===== src/rtl/btn_debounce.sv =====
// Four-channel push-button synchroniser, debouncer and press-edge detector.
// Optional long-press detection is enabled by defining BTN_DEBOUNCE_LONG_PRESS_EN.
module btn_debounce #(
  parameter int SYNC_STAGES       = 2,
  parameter int DEBOUNCE_CYCLES   = 1000000,
  parameter bit BTN_ACTIVE_LOW    = 1'b1,
  parameter int LONG_PRESS_CYCLES = 50000000
) (
  input  logic       clk,
  input  logic       rst,
  input  logic [3:0] btn_raw,
  output logic       btn_0,
  output logic       btn_1,
  output logic       btn_2,
  output logic       btn_3,
  output logic [3:0] btn_press
`ifdef BTN_DEBOUNCE_LONG_PRESS_EN
  ,
  output logic [3:0] btn_long
`endif
);

  localparam int CW = $clog2(DEBOUNCE_CYCLES + 1);
  localparam logic [CW-1:0] CNT_LAST = CW'(DEBOUNCE_CYCLES - 1);

  logic [SYNC_STAGES-1:0] sync_r [4];
  logic [CW-1:0]          cnt_r  [4];
  logic [3:0]             q_r;
  logic [3:0]             q_d_r;
  logic [3:0]             s;

  // Normalise pad polarity so that 1 always means pressed.
  assign s = btn_raw ^ {4{BTN_ACTIVE_LOW}};

  always_ff @(posedge clk) begin
    if (rst) begin
      for (int i = 0; i < 4; i++) begin
        sync_r[i] <= '0;
        cnt_r[i]  <= '0;
      end
      q_r       <= '0;
      q_d_r     <= '0;
      btn_press <= '0;
    end else begin
      for (int i = 0; i < 4; i++) begin
        sync_r[i] <= {sync_r[i][SYNC_STAGES-2:0], s[i]};
        // Any cycle of agreement restarts the count, so short glitches never land.
        if (sync_r[i][SYNC_STAGES-1] == q_r[i]) begin
          cnt_r[i] <= '0;
        end else if (cnt_r[i] == CNT_LAST) begin
          q_r[i]   <= sync_r[i][SYNC_STAGES-1];
          cnt_r[i] <= '0;
        end else begin
          cnt_r[i] <= cnt_r[i] + CW'(1);
        end
      end
      q_d_r     <= q_r;
      btn_press <= q_r & ~q_d_r;
    end
  end

  assign btn_0 = q_r[0];
  assign btn_1 = q_r[1];
  assign btn_2 = q_r[2];
  assign btn_3 = q_r[3];

`ifdef BTN_DEBOUNCE_LONG_PRESS_EN
  localparam int LW = $clog2(LONG_PRESS_CYCLES + 1);
  localparam logic [LW-1:0] LONG_MAX = LW'(LONG_PRESS_CYCLES);

  logic [LW-1:0] hold_r [4];

  always_ff @(posedge clk) begin
    if (rst) begin
      for (int i = 0; i < 4; i++) hold_r[i] <= '0;
    end else begin
      for (int i = 0; i < 4; i++) begin
        if (!q_r[i])
          hold_r[i] <= '0;
        else if (hold_r[i] != LONG_MAX)
          hold_r[i] <= hold_r[i] + LW'(1);
      end
    end
  end

  // Gated by q so the long flag drops on the very edge the level falls.
  always_comb begin
    btn_long = '0;
    for (int i = 0; i < 4; i++) btn_long[i] = q_r[i] & (hold_r[i] == LONG_MAX);
  end
`endif

endmodule


===== config.mk =====
export PLATFORM = ihp-sg13g2
export DESIGN_NAME = btn_debounce
export DESIGN_NICKNAME = d
export VERILOG_FILES = /design/src/rtl/btn_debounce.sv
export SDC_FILE = /design/constraint.sdc
export NUM_CORES = 1
export LEC_CHECK = 0
export BUFFER_PORTS_ARGS = -buffer_cell sg13g2_buf_2
export CORE_MARGIN = 18
export CORE_UTILIZATION = 35
export DETAILED_ROUTE_END_ITERATION = 10
export SYNTH_ARGS = -nofsm -noshare
export SYNTH_HDL_FRONTEND = slang
export SYNTH_SLANG_ARGS = --single-unit

===== constraint.sdc =====
create_clock -name clk -period 1.43 [get_ports clk]
set_input_delay 0.2145 -clock clk [delete_from_list [all_inputs] [get_ports clk]]
set_output_delay 0.2145 -clock clk [all_outputs]
set_load 0.03 [all_outputs]

# After elaboration in Yosys (flattened, before gate mapping)
# Memory sizes are Yosys's and may differ from the RTL's.
# Cells that the tools add are included.
totals:
  n_memories: 2
  inputBits: 6
  reg_bits: 12
  word_cells: 110
  ram_bits: 88
memory_table:
  columns: ["name", "depth", "width", "rd", "rd_ports_with_merged_regs", "wr", "line", "text"]
  rows:
  - ["cnt_r", 4, 20, 4, 0, 4, "27", "logic [CW-1:0] cnt_r [4];"]
  - ["sync_r", 4, 2, 4, 0, 4, "26", "logic [SYNC_STAGES-1:0] sync_r [4];"]
op_classes:
  n_bitwise: 23
  add_sub_neg: 4
  eq_ne: 8
  n_reduce_logical: 4
  n_mux: 63
ops:
  columns: ["cell", "count"]
  rows:
  - ["two-way mux 20 bit", 12]
  - ["adder 20 x 1 -> 20 bit, second input constant", 4]
  - ["== test 20 bit, second input constant", 4]
  - ["two-way mux 1 bit", 47]
  - ["bitwise OR 1 bit", 16]
  - ["two-way mux 2 bit", 4]
  - ["NOT 4 bit", 2]
  - ["AND reduction 2 bit", 4]
  - ["bitwise AND 4 bit", 1]
  - ["== test 1 bit", 4]
  - ["NOT 1 bit", 4]

# Longest topological paths before layout
# Gate-level depths: netlist of run 1.
logic_depth:
  word_depth: 7
  mapped_depth: 8

# Worst setup path after synthesis of run 1
# Ideal clock, no wire load.
synth_path:
  path_type: "register -> register"
  start: "memory cnt_r[0][0] (netlist name)"
  end: "memory cnt_r[0][15] (netlist name)"
  synth_period_minus_slack_ps: 1189
  required_time_ps: 1310
  slack_ps: 241
  n_path_buf: 3
  path_stages_with_launch: 9
  t_arrival_ps: 1069
  path_cell_list: "dfrbpq_1 > buf_8 > and4_1 > nand3_1 > nor4_1 > a21o_1 > buf_8 > buf_8 > nor2_1"
synth_lines:
  columns: ["item", "line"]
  rows:
  - ["from (decl)", "27"]

==> summary.md, run 1 <==
| Metric | Value |
|---|---|
| Status | finished with violations |
| Violated checks | fanout limit |
| Die width | slightly below 200 um |
| VDD IR-drop max | 17.17 mV |
| WS Path Type | reg2reg |
| Setup TNS | 0 ps |
| Vias in the first global route | 3127 |
| I/O Buffers | 13 |
| Arrival @ worst endpoint | 1470 ps |
| All-Layer GR Usage | 0.04194 |
| RSZ-0062 raised after global routing | false |
| CTS max path bufs | 2 |
| Core ar. | approximately 24000 um2 |
| Layout area overhead | 18.28% |
| DRT Wirelength | approximately 11000 um |
| Post-route clock skew | roughly 5.2 ps |
| Tap cells | 0 |
| Pleak | between 900 and 1000 nW |
| Vias | 2974 |
| Initial Util | 0.3535 |
| Synth Cell Area | ~8500 um2 |
| Final Cycle Share | 0.9003 |
| Max-fanout violation count | 1 |
| Worst setup EP type | flop |
| DRC violations left | 0 |
| Post-synth top flop | dfrbpq_1 |
| Initial antenna violation count | 0 |
| Pre-antenna DRT Iters | 4 |
| Worst Setup Start Kind | flop |
| Crit path max fanout | 6 |
| Pwr/cell area | ~630 nW/um2 |
| Routed len/inst | approximately 18 um |
| CTS tree | built |
| GRT overflow | 0 |
| First-pass GRT wire length | approximately 18000 um |
| Seq/Total Area, Yosys | 0.5732 |
| Vias per std cell | a little over 5 |
| Initial DRC count | 103 |
| CTS clock-pin slew for the worst setup and hold paths | 30 ps |
| Post-synthesis cell count | 452 |
| Root buffer cell | buf_8 |
| Design area | just over 10000 um2 |
| Synthesized area per cell | between 15 and 20 um2 |
| Rows | approximately 40 |
| #FFs+latches synth | 100 |
| ANT cells | 0 |
| Die height | 192.3 um |
| Routability cong. | ~0.47 |
| Synth unique cells | 28 |
| Layout cell share with drive strength beyond 1 | 0.07627 |
| Total die area | roughly 37000 um2 |
| Pin count of the biggest net entering global routing | 17 |
| Hold WC Path Type | in2reg |
| Final Setup Violations | 0 |
| CP required | 1610 ps |
| Nets | approximately 590 |
| Clock H-tree levels | 4 |
| PnR Total Power | around 6.4 mW |
| Syn. warnings | 1 |
| Max_slew headroom | 0.8704 |
| Post-DRT Antenna Nets | 0 |
| Max cap viols | 0 |
| Hold Vio Cnt, Final | 0 |
| Boundary pin count | 14 |
| Clock Latency Late Sink | just under 300 ps |
| Fmax | just under 800 MHz |
| Slew Limit Fails | 0 |
| Worst Tran Pin Value | about 320 ps |
| Post-DP HPWL | 7997 um |
| Final min period | roughly 1300 ps |
| Dpl cell area | between 9000 and 10000 um2 |
| Clk sink count | 100 |
| Total CTS buffers | 17 |
cells in the mapped netlist, types with 3 or more instances:
master,number,area [um2]
dfrbpq_1,100,4899
nor2_1,92,667.7
xnor2_1,40,580.6
xor2_1,40,580.6
nand2_1,26,188.7
nand3_1,25,226.8
nand4_1,19,206.8
nor2b_1,18,163.3
inv_1,12,65.32
nor3_1,11,99.79
and2_1,10,90.72
nor4_1,9,97.98
and4_1,7,101.6
buf_1,7,50.80
buf_2,5,45.36
buf_8,5,117.9
mux2_1,4,72.58
nand2b_1,4,36.29
and3_1,3,38.10
buf_4,3,43.55
per-layer routing:
metal / GRT usage / wire, um / vias to the layer above
Metal1: - / - / 1728
Metal2: 0.1100 / 6242 / 1237
Metal3: 0.06292 / 4347 / 9
Metal4: 0 / 22 / 0
Metal5: 0 / 0 / -
cell type report:
type	instances	area, um2
Fill cell	1475	14070
Sequential cell	100	4899
Multi-Input combinational cell	319	3319
Clock buffer	17	749.3
Tie cell	100	725.8
Timing Repair Buffer	30	284.9
Clock inverter	12	65.32
Inverter	12	65.32
what timing repair did:
item	CTS	global route
hold endpoints to repair	0	0
setup buffers	0	2
resized for setup	0	1
hold buffers	0	0
endpoints found under the setup margin	0	13
cells by family after synthesis:
kind of cell,synth area share
buffers and inverters,0.03779
AO/OA/AOI/OAI,0.001486
flip-flops,0.5732
multiplexers,0.008493
other,0.0008493
XOR/XNOR,0.1359
AND/OR/NAND/NOR,0.2423
power breakdown:
group	switching [mW]	internal, mW	total [mW]
Clock	0.818	1.70	2.52
Combinational	0.0490	0.0179	0.0669
Sequential	0.00495	3.80	3.80
state kept, by name, indices dropped and copies added, names as in the netlist:
name,count
btn_press,4
cnt_r,80
q_d_r,4
q_r,4
sync_r,8
final timing paths:
path         slack (ps)            to  cells after the start        start
min reg2reg         220  btn_press[0]                      1     q_d_r[0]
max                 140  cnt_r[0][16]                      6  cnt_r[0][0]
min                  30  sync_r[3][0]                      2   btn_raw[3]
max reg2reg         140  cnt_r[0][16]                      6  cnt_r[0][0]
worst max-delay path, cell delays in order, from the launching register on:
cell      delay (ps)
dfrbpq_1         240
and4_1           210
nand3_1          140
nor4_1           220
a21o_2           210
buf_2            110
nor2_1            40
stage by stage:
| stage | cells | setup WS, ps | util | hold WS [ps] |
|---|---|---|---|---|
| 3_3_place_gp | 559 | 143.4 | 0.3830 | 219.1 |
| 6_report | 590 | 142.5 | 0.4181 | 33.11 |
| 5_1_grt | 590 | 21.11 | 0.4181 | 4.129 |
| 3_5_place_dp | 559 | 59.92 | 0.3830 | 218.4 |
| 2_1_floorplan | 551 | 240.7 | - | 214.4 |
| 4_1_cts | 588 | 56.07 | 0.4167 | 19.18 |
layout by cell type (no fill, tap or decap), types with 4 or more instances in the layout:
master	n
nor3_1	11
mux2_1	4
nor2_1	92
buf_1	9
dfrbpq_1	100
inv_1	24
nand2_1	26
xnor2_1	40
buf_16	16
and4_1	7
nand4_1	19
tiehi	100
buf_2	19
nor2b_1	18
nand3_1	25
xor2_1	40
and2_1	10
nor4_1	9
nand2b_1	4
Note: power is estimated with default switching activity, not from simulation.
==> inputs of run 2 (changes only) <==
==> constraint.sdc (replaced) <==
create_clock -name clk -period 1.43 [get_ports clk]
set_input_delay 0.143 -clock clk [delete_from_list [all_inputs] [get_ports clk]]
set_output_delay 0.143 -clock clk [all_outputs]
set_load 0.03 [all_outputs]
==> run 2 against run 1 <==
The flow still finishes with violations (fanout limit). Global-route usage is essentially flat. Cell area rose by 0.32%. Count of clock-buffer cells in the layout stayed put. Die area is the same. Worst setup slack got worse by 8.2 ps. Clock power is essentially flat. Sequential power is essentially flat. Critical endpoint is now cnt_r[0][15]. Maximum frequency down 0.63%. Via count down 0.20%. Largest cell class unchanged. Sequential cell count is the same. Combinational power up 6.7%.
==> summary.md, run 2 (synthesis results as in run 1) <==
| Metric | Value |
|---|---|
| Pin count of the biggest net entering global routing | 17 |
| GRT overflow | 0 |
| DRT Wirelength | 10540 um |
| Post-route clock skew | about 4.4 ps |
| Most flop-heavy register | cnt_r |
| I/O Buffers | 13 |
| Dpl cells | roughly 560 |
| Initial DRC count | about 140 |
| Clock share of power | 0.393 |
| Pleak | 922.7 nW |
| Status | finished with violations |
| Hold Crit Start | rst |
| Worst setup startpoint | cnt_r[0][0] |
| Reg-to-reg setup timing slack | between 100 and 150 ps |
| Total CTS buffers | 17 |
| Part of the power in registers | 0.596 |
| Design area | a little over 10000 um2 |
| Combinational power share | 0.011 |
| CTS clock-pin slew for the worst setup and hold paths | roughly 30 ps |
| Vias per std cell | 5.014 |
| Reg2reg path depth | 6 |
| Vias | between 2k and 3k |
| Rows | 41 |
| Initial Util | 0.3535 |
| Core ar. | roughly 24000 um2 |
| Boundary pin count | 14 |
| Max cap viols | 0 |
| Hold WC Path Type | in2reg |
| Slew Limit Fails | 0 |
| P_int | between 5 and 6 mW |
| Root buffer cell | buf_8 |
| Max_slew headroom | 0.8692 |
| Pwr/cell area | ~630 nW/um2 |
| Setup TNS | 0 ps |
| Dpl cell area | approximately 9300 um2 |
| Sw Share | 0.1356 |
| Worst r2r src | cnt_r[0][0] |
| Violated checks | fanout limit |
| Layout cell share with drive strength beyond 1 | 0.07264 |
| Fillers | around 1.5k |
| Sw power | 866.0 uW |
| Worst setup EP type | flop |
| Vias in the first global route | between 3k and 4k |
| Fin cells | 592 |
| Arrival @ worst endpoint | ~1500 ps |
| CTS max path bufs | 2 |
| Worst setup path end | cnt_r[0][15] |
| DRC violations left | 0 |
| Number of post-CTS setup repair buffers | 0 |
| Fmax | around 770 MHz |
| Final Setup Violations | 0 |
| DP Worst Slack | roughly 80 ps |
| RSZ-0062 raised after global routing | false |
| Tap cells | 0 |
| WS Path Type | reg2reg |
| Final min period | 1296 ps |
| Routed len/inst | about 18 um |
| Final WS setup | approximately 130 ps |
| Routability cong. | between 0.4 and 0.5 |
| Initial antenna violation count | 0 |
| VDD IR-drop max | 11.83 mV |
| Die width | around 190 um |
| Nets | around 590 |
| Pre-antenna DRT Iters | 4 |
| All-Layer GR Usage | 0.04175 |
| ANT cells | 0 |
| Min Hold Slack | 34.48 ps |
| Max-fanout violation count | 1 |
| Most frequent cells in the layout | 100 x dfrbpq_1, 100 x tiehi, 92 x nor2_1, 40 x xnor2_1, 40 x xor2_1 |
| Reg2reg end | cnt_r[0][15] |
| Hold Vio Cnt, Final | 0 |
| Layout area overhead | 18.66% |
| PnR Total Power | about 6.4 mW |
| Biggest regs | cnt_r x80, sync_r x8 |
| First-pass GRT wire length | 18170 um |
| Die height | between 150 and 200 um |
| Max reg flops | 80 |
| Total die area | 36960 um2 |
| Worst Setup Start Kind | flop |
| Post-DP HPWL | slightly below 8000 um |
| Clock Latency Late Sink | approximately 290 ps |
| Post-DRT Antenna Nets | 0 |
| Clock H-tree levels | 4 |
| CTS tree | built |
| Clk sink count | 100 |
| Final Core Density | 0.4194 |
| Final Cycle Share | 0.9060 |
| CP required | 1600 ps |
| Worst Tran Pin Value | between 300 and 400 ps |
| Crit path max fanout | 8 |
==> run 2: power groups by stage <==
stage	clock, mW	combinational, mW	sequential, mW
after floorplan	0	0.0571	3.84
after global placement	0	0.0609	3.84
after detailed placement	0	0.0614	3.84
after CTS	2.58	0.0682	3.80
after global routing	2.68	0.0823	3.80
final	2.51	0.0714	3.80
==> run 2: worst min-delay path by stage <==
stage,endpoint,cells after the start
floorplan,sync_r[0][0],1
global placement,btn_press[3],1
detailed placement,btn_press[2],1
CTS,q_r[2],2
global route,q_r[2],2
finish,q_r[2],2
==> run 2: critical path, cell delays in order (launching register included) <==
cell and delay (ps):
dfrbpq_1 240, and4_1 210, nand3_1 140, nor4_1 210, a21o_2 230, buf_2 120
nor2_1 40
==> run 2: cell type report <==
type | instances | area [um2] | area share
tie | 100 | 725.8 | 0.07157
inverter | 12 | 65.32 | 0.006441
sequential | 100 | 4899 | 0.4831
multi-input combinational | 319 | 3319 | 0.3272
clock buffer | 17 | 749.3 | 0.07389
clock inverter | 12 | 65.32 | 0.006441
timing repair buffer | 32 | 317.5 | 0.03131
==> run 2: timing repair <==
action	CTS	global route
endpoints found under the setup margin	0	5
resized for setup	0	1
hold endpoints to repair	4	0
hold buffers	4	0
==> run 2: layer usage <==
layer   GRT usage  wire [um]
Metal5          0          0
Metal3    0.06208       4275
Metal4          0        136
Metal2     0.1102       6127
==> inputs of run 3 (changes only) <==
==> constraint.sdc (replaced) <==
create_clock -name clk -period 1.1 [get_ports clk]
set_input_delay 0.11 -clock clk [delete_from_list [all_inputs] [get_ports clk]]
set_output_delay 0.11 -clock clk [all_outputs]
set_load 0.03 [all_outputs]
==> run 3 against run 2 <==
The flow finishes with violations (fanout limit, setup timing). Non-clock buffer count up 99. Cell area up 13%. Global-route usage up 0.61 points. Worst setup slack got worse by 170 ps. Maximum frequency increased by 15%. Total power up 32%. First-iteration DRC count increased by 20%. Critical path depth stayed put. Clock power is 33% higher. Core utilization increased by 5.3 points. Highest routed layer unchanged.
==> summary.md, run 3 (synthesis results as in run 1) <==
| Metric | Value |
|---|---|
| VDD IR-drop max | 13.15 mV |
| Arrival @ worst endpoint | approximately 1300 ps |
| Routability cong. | 0.4583 |
| CTS clock-pin slew for the worst setup and hold paths | approximately 30 ps |
| Post-DRT Antenna Nets | 0 |
| Die width | ~190 um |
| ANT cells | 0 |
| Worst Setup Start Kind | flop |
| First-pass GRT wire length | a little over 20000 um |
| DRT Wirelength | roughly 13000 um |
| WS Path Type | reg2reg |
| Initial Util | 0.3535 |
| Initial DRC count | 166 |
| Most frequent cells in the layout | 100 x tiehi, 89 x dfrbpq_1, 85 x buf_1, 54 x nor2_2 |
| Vias in the first global route | 3570 |
| Reg2reg end | cnt_r[1][13] |
| CTS max path bufs | 2 |
| Hold Path Sink | cnt_r[2][5] |
| Worst Tran Pin Value | between 150 and 200 ps |
| Vias | 3468 |
| Metal4 wire length | between 200 and 250 um |
| Post-DP HPWL | just under 9000 um |
| Clk sink count | 100 |
| Max cap viols | 0 |
| GRT overflow | 0 |
| Layout area overhead | 33.52% |
| Pwr/cell area | ~740 nW/um2 |
| Die height | about 190 um |
| Total die area | approximately 37000 um2 |
| I/O Buffers | 13 |
| Nets | ~690 |
| Worst setup EP type | flop |
| Crit path max fanout | 6 |
| Layout cell share with drive strength beyond 1 | 0.2133 |
| Fmax | a little under 900 MHz |
| Max_slew headroom | 0.9238 |
| Commonest non-fill, non-tap cell in the layout | tiehi |
| Rows | 41 |
| Violated checks | fanout limit, setup timing |
| RSZ-0062 raised after global routing | true |
| Reg-to-reg setup timing slack | -30 ps |
| Biggest regs | cnt_r x80, sync_r x8 |
| Crit path largest cell delay | between 200 and 250 ps |
| Root buffer cell | buf_8 |
| Metal2 wire length | between 7000 and 8000 um |
| Slew Limit Fails | 0 |
| All-Layer GR Usage | 0.04782 |
| Post-route clock skew | around 3.3 ps |
| CP required | about 1300 ps |
| Clock H-tree levels | 4 |
| CP Buf/Inv Count | 1 |
| Pin count of the biggest net entering global routing | 17 |
| Min Hold Slack | about 130 ps |
| CP top delay family | simple AND/OR/NAND/NOR gates |
| Initial antenna violation count | 0 |
| Hold Crit Start | rst |
| Final min period | ~1100 ps |
| Final WS setup | -31.18 ps |
| Dpl cell area | just under 10000 um2 |
| Max reg flops | 80 |
| DR WL Metal3 | roughly 4800 um |
| Status | finished with violations |
| Routed len/inst | roughly 18 um |
| Pre-antenna DRT Iters | 4 |
| Design area | about 11000 um2 |
| DP Worst Slack | -70.57 ps |
| Boundary pin count | 14 |
| Slowest cell on the critical path | nor3_2 |
| Pleak | approximately 860 nW |
| DRC violations left | 0 |
| Reg2reg path depth | 6 |
| Final Cycle Share | 1.028 |
| Setup TNS | -293.3 ps |
| Vias per std cell | roughly 5.0 |
| Hold WC Path Type | in2reg |
| PnR Total Power | approximately 8.4 mW |
| Worst r2r src | cnt_r[1][8] |
| Clock Latency Late Sink | about 300 ps |
| Hold Crit Depth | 3 |
| Core ar. | 24180 um2 |
| Final Setup Violations | 26 |
| Tap cells | 0 |
| CTS tree | built |
| Hold Vio Cnt, Final | 0 |
| Max-fanout violation count | 1 |
| Total CTS buffers | 17 |
| CP Cell Sequence | buf_8 -> nand3_1 -> nor3_2 -> nand4_1 -> xor2_1 -> nor2_2 |
| Most flop-heavy register | cnt_r |
[run 3: changes by cell type in the layout (fill, tap and decap cells not counted), sizes merged]
cell,before,now
buf,45,147
[run 3: how the worst max path moves through the flow]
stage | start | end | slack (ps) | depth (start not counted)
after floorplan | cnt_r[0][0] | cnt_r[0][15] | -10 | 8
after global placement | cnt_r[1][8] | cnt_r[1][12] | -80 | 7
after detailed placement | cnt_r[1][8] | cnt_r[1][2] | -70 | 7
after CTS | cnt_r[0][4] | cnt_r[0][19] | -40 | 7
after global routing | cnt_r[1][8] | cnt_r[1][9] | -110 | 10
final | cnt_r[1][8] | cnt_r[1][13] | -30 | 6
[run 3: power breakdown]
group,internal (mW),switching (mW)
Clock,2.24,1.10
Sequential,4.94,0.00507
Combinational,0.0469,0.0797
Total,7.23,1.19
[run 3: final cells by class]
| class | instances | area, um2 |
|---|---|---|
| Timing Repair Buffer | 131 | 1270 |
| Fill cell | 1408 | 12770 |
| Sequential cell | 100 | 4919 |
| Inverter | 12 | 65.32 |
| Multi-Input combinational cell | 319 | 3594 |
| Clock inverter | 12 | 65.32 |
| Tie cell | 100 | 725.8 |
| Clock buffer | 20 | 771.1 |
[run 3: stage by stage]
stage | std cells | util
floorplan | 551 | -
global placement | 621 | 0.4051
detailed placement | 621 | 0.4051
CTS | 672 | 0.4511
global route | 694 | 0.4720
finish | 694 | 0.4720
[run 3: layer usage]
layer	global-route usage	part of all wire
Metal3	0.06802	0.38
Metal4	0	0.017
Metal2	0.1302	0.60
Metal5	0	0
[run 3: tightest hold or removal path, stage by stage]
cell and delay, ps:
buf_2 120, nand2b_1 120, nor2_1 40
[run 3: what timing repair did]
item | CTS | global route
endpoints found under the setup margin | 62 | 76
setup buffers | 16 | 22
hold buffers | 4 | 0
pin swaps | 18 | 65
resized for setup | 22 | 74
endpoints found under the hold margin | 4 | 0
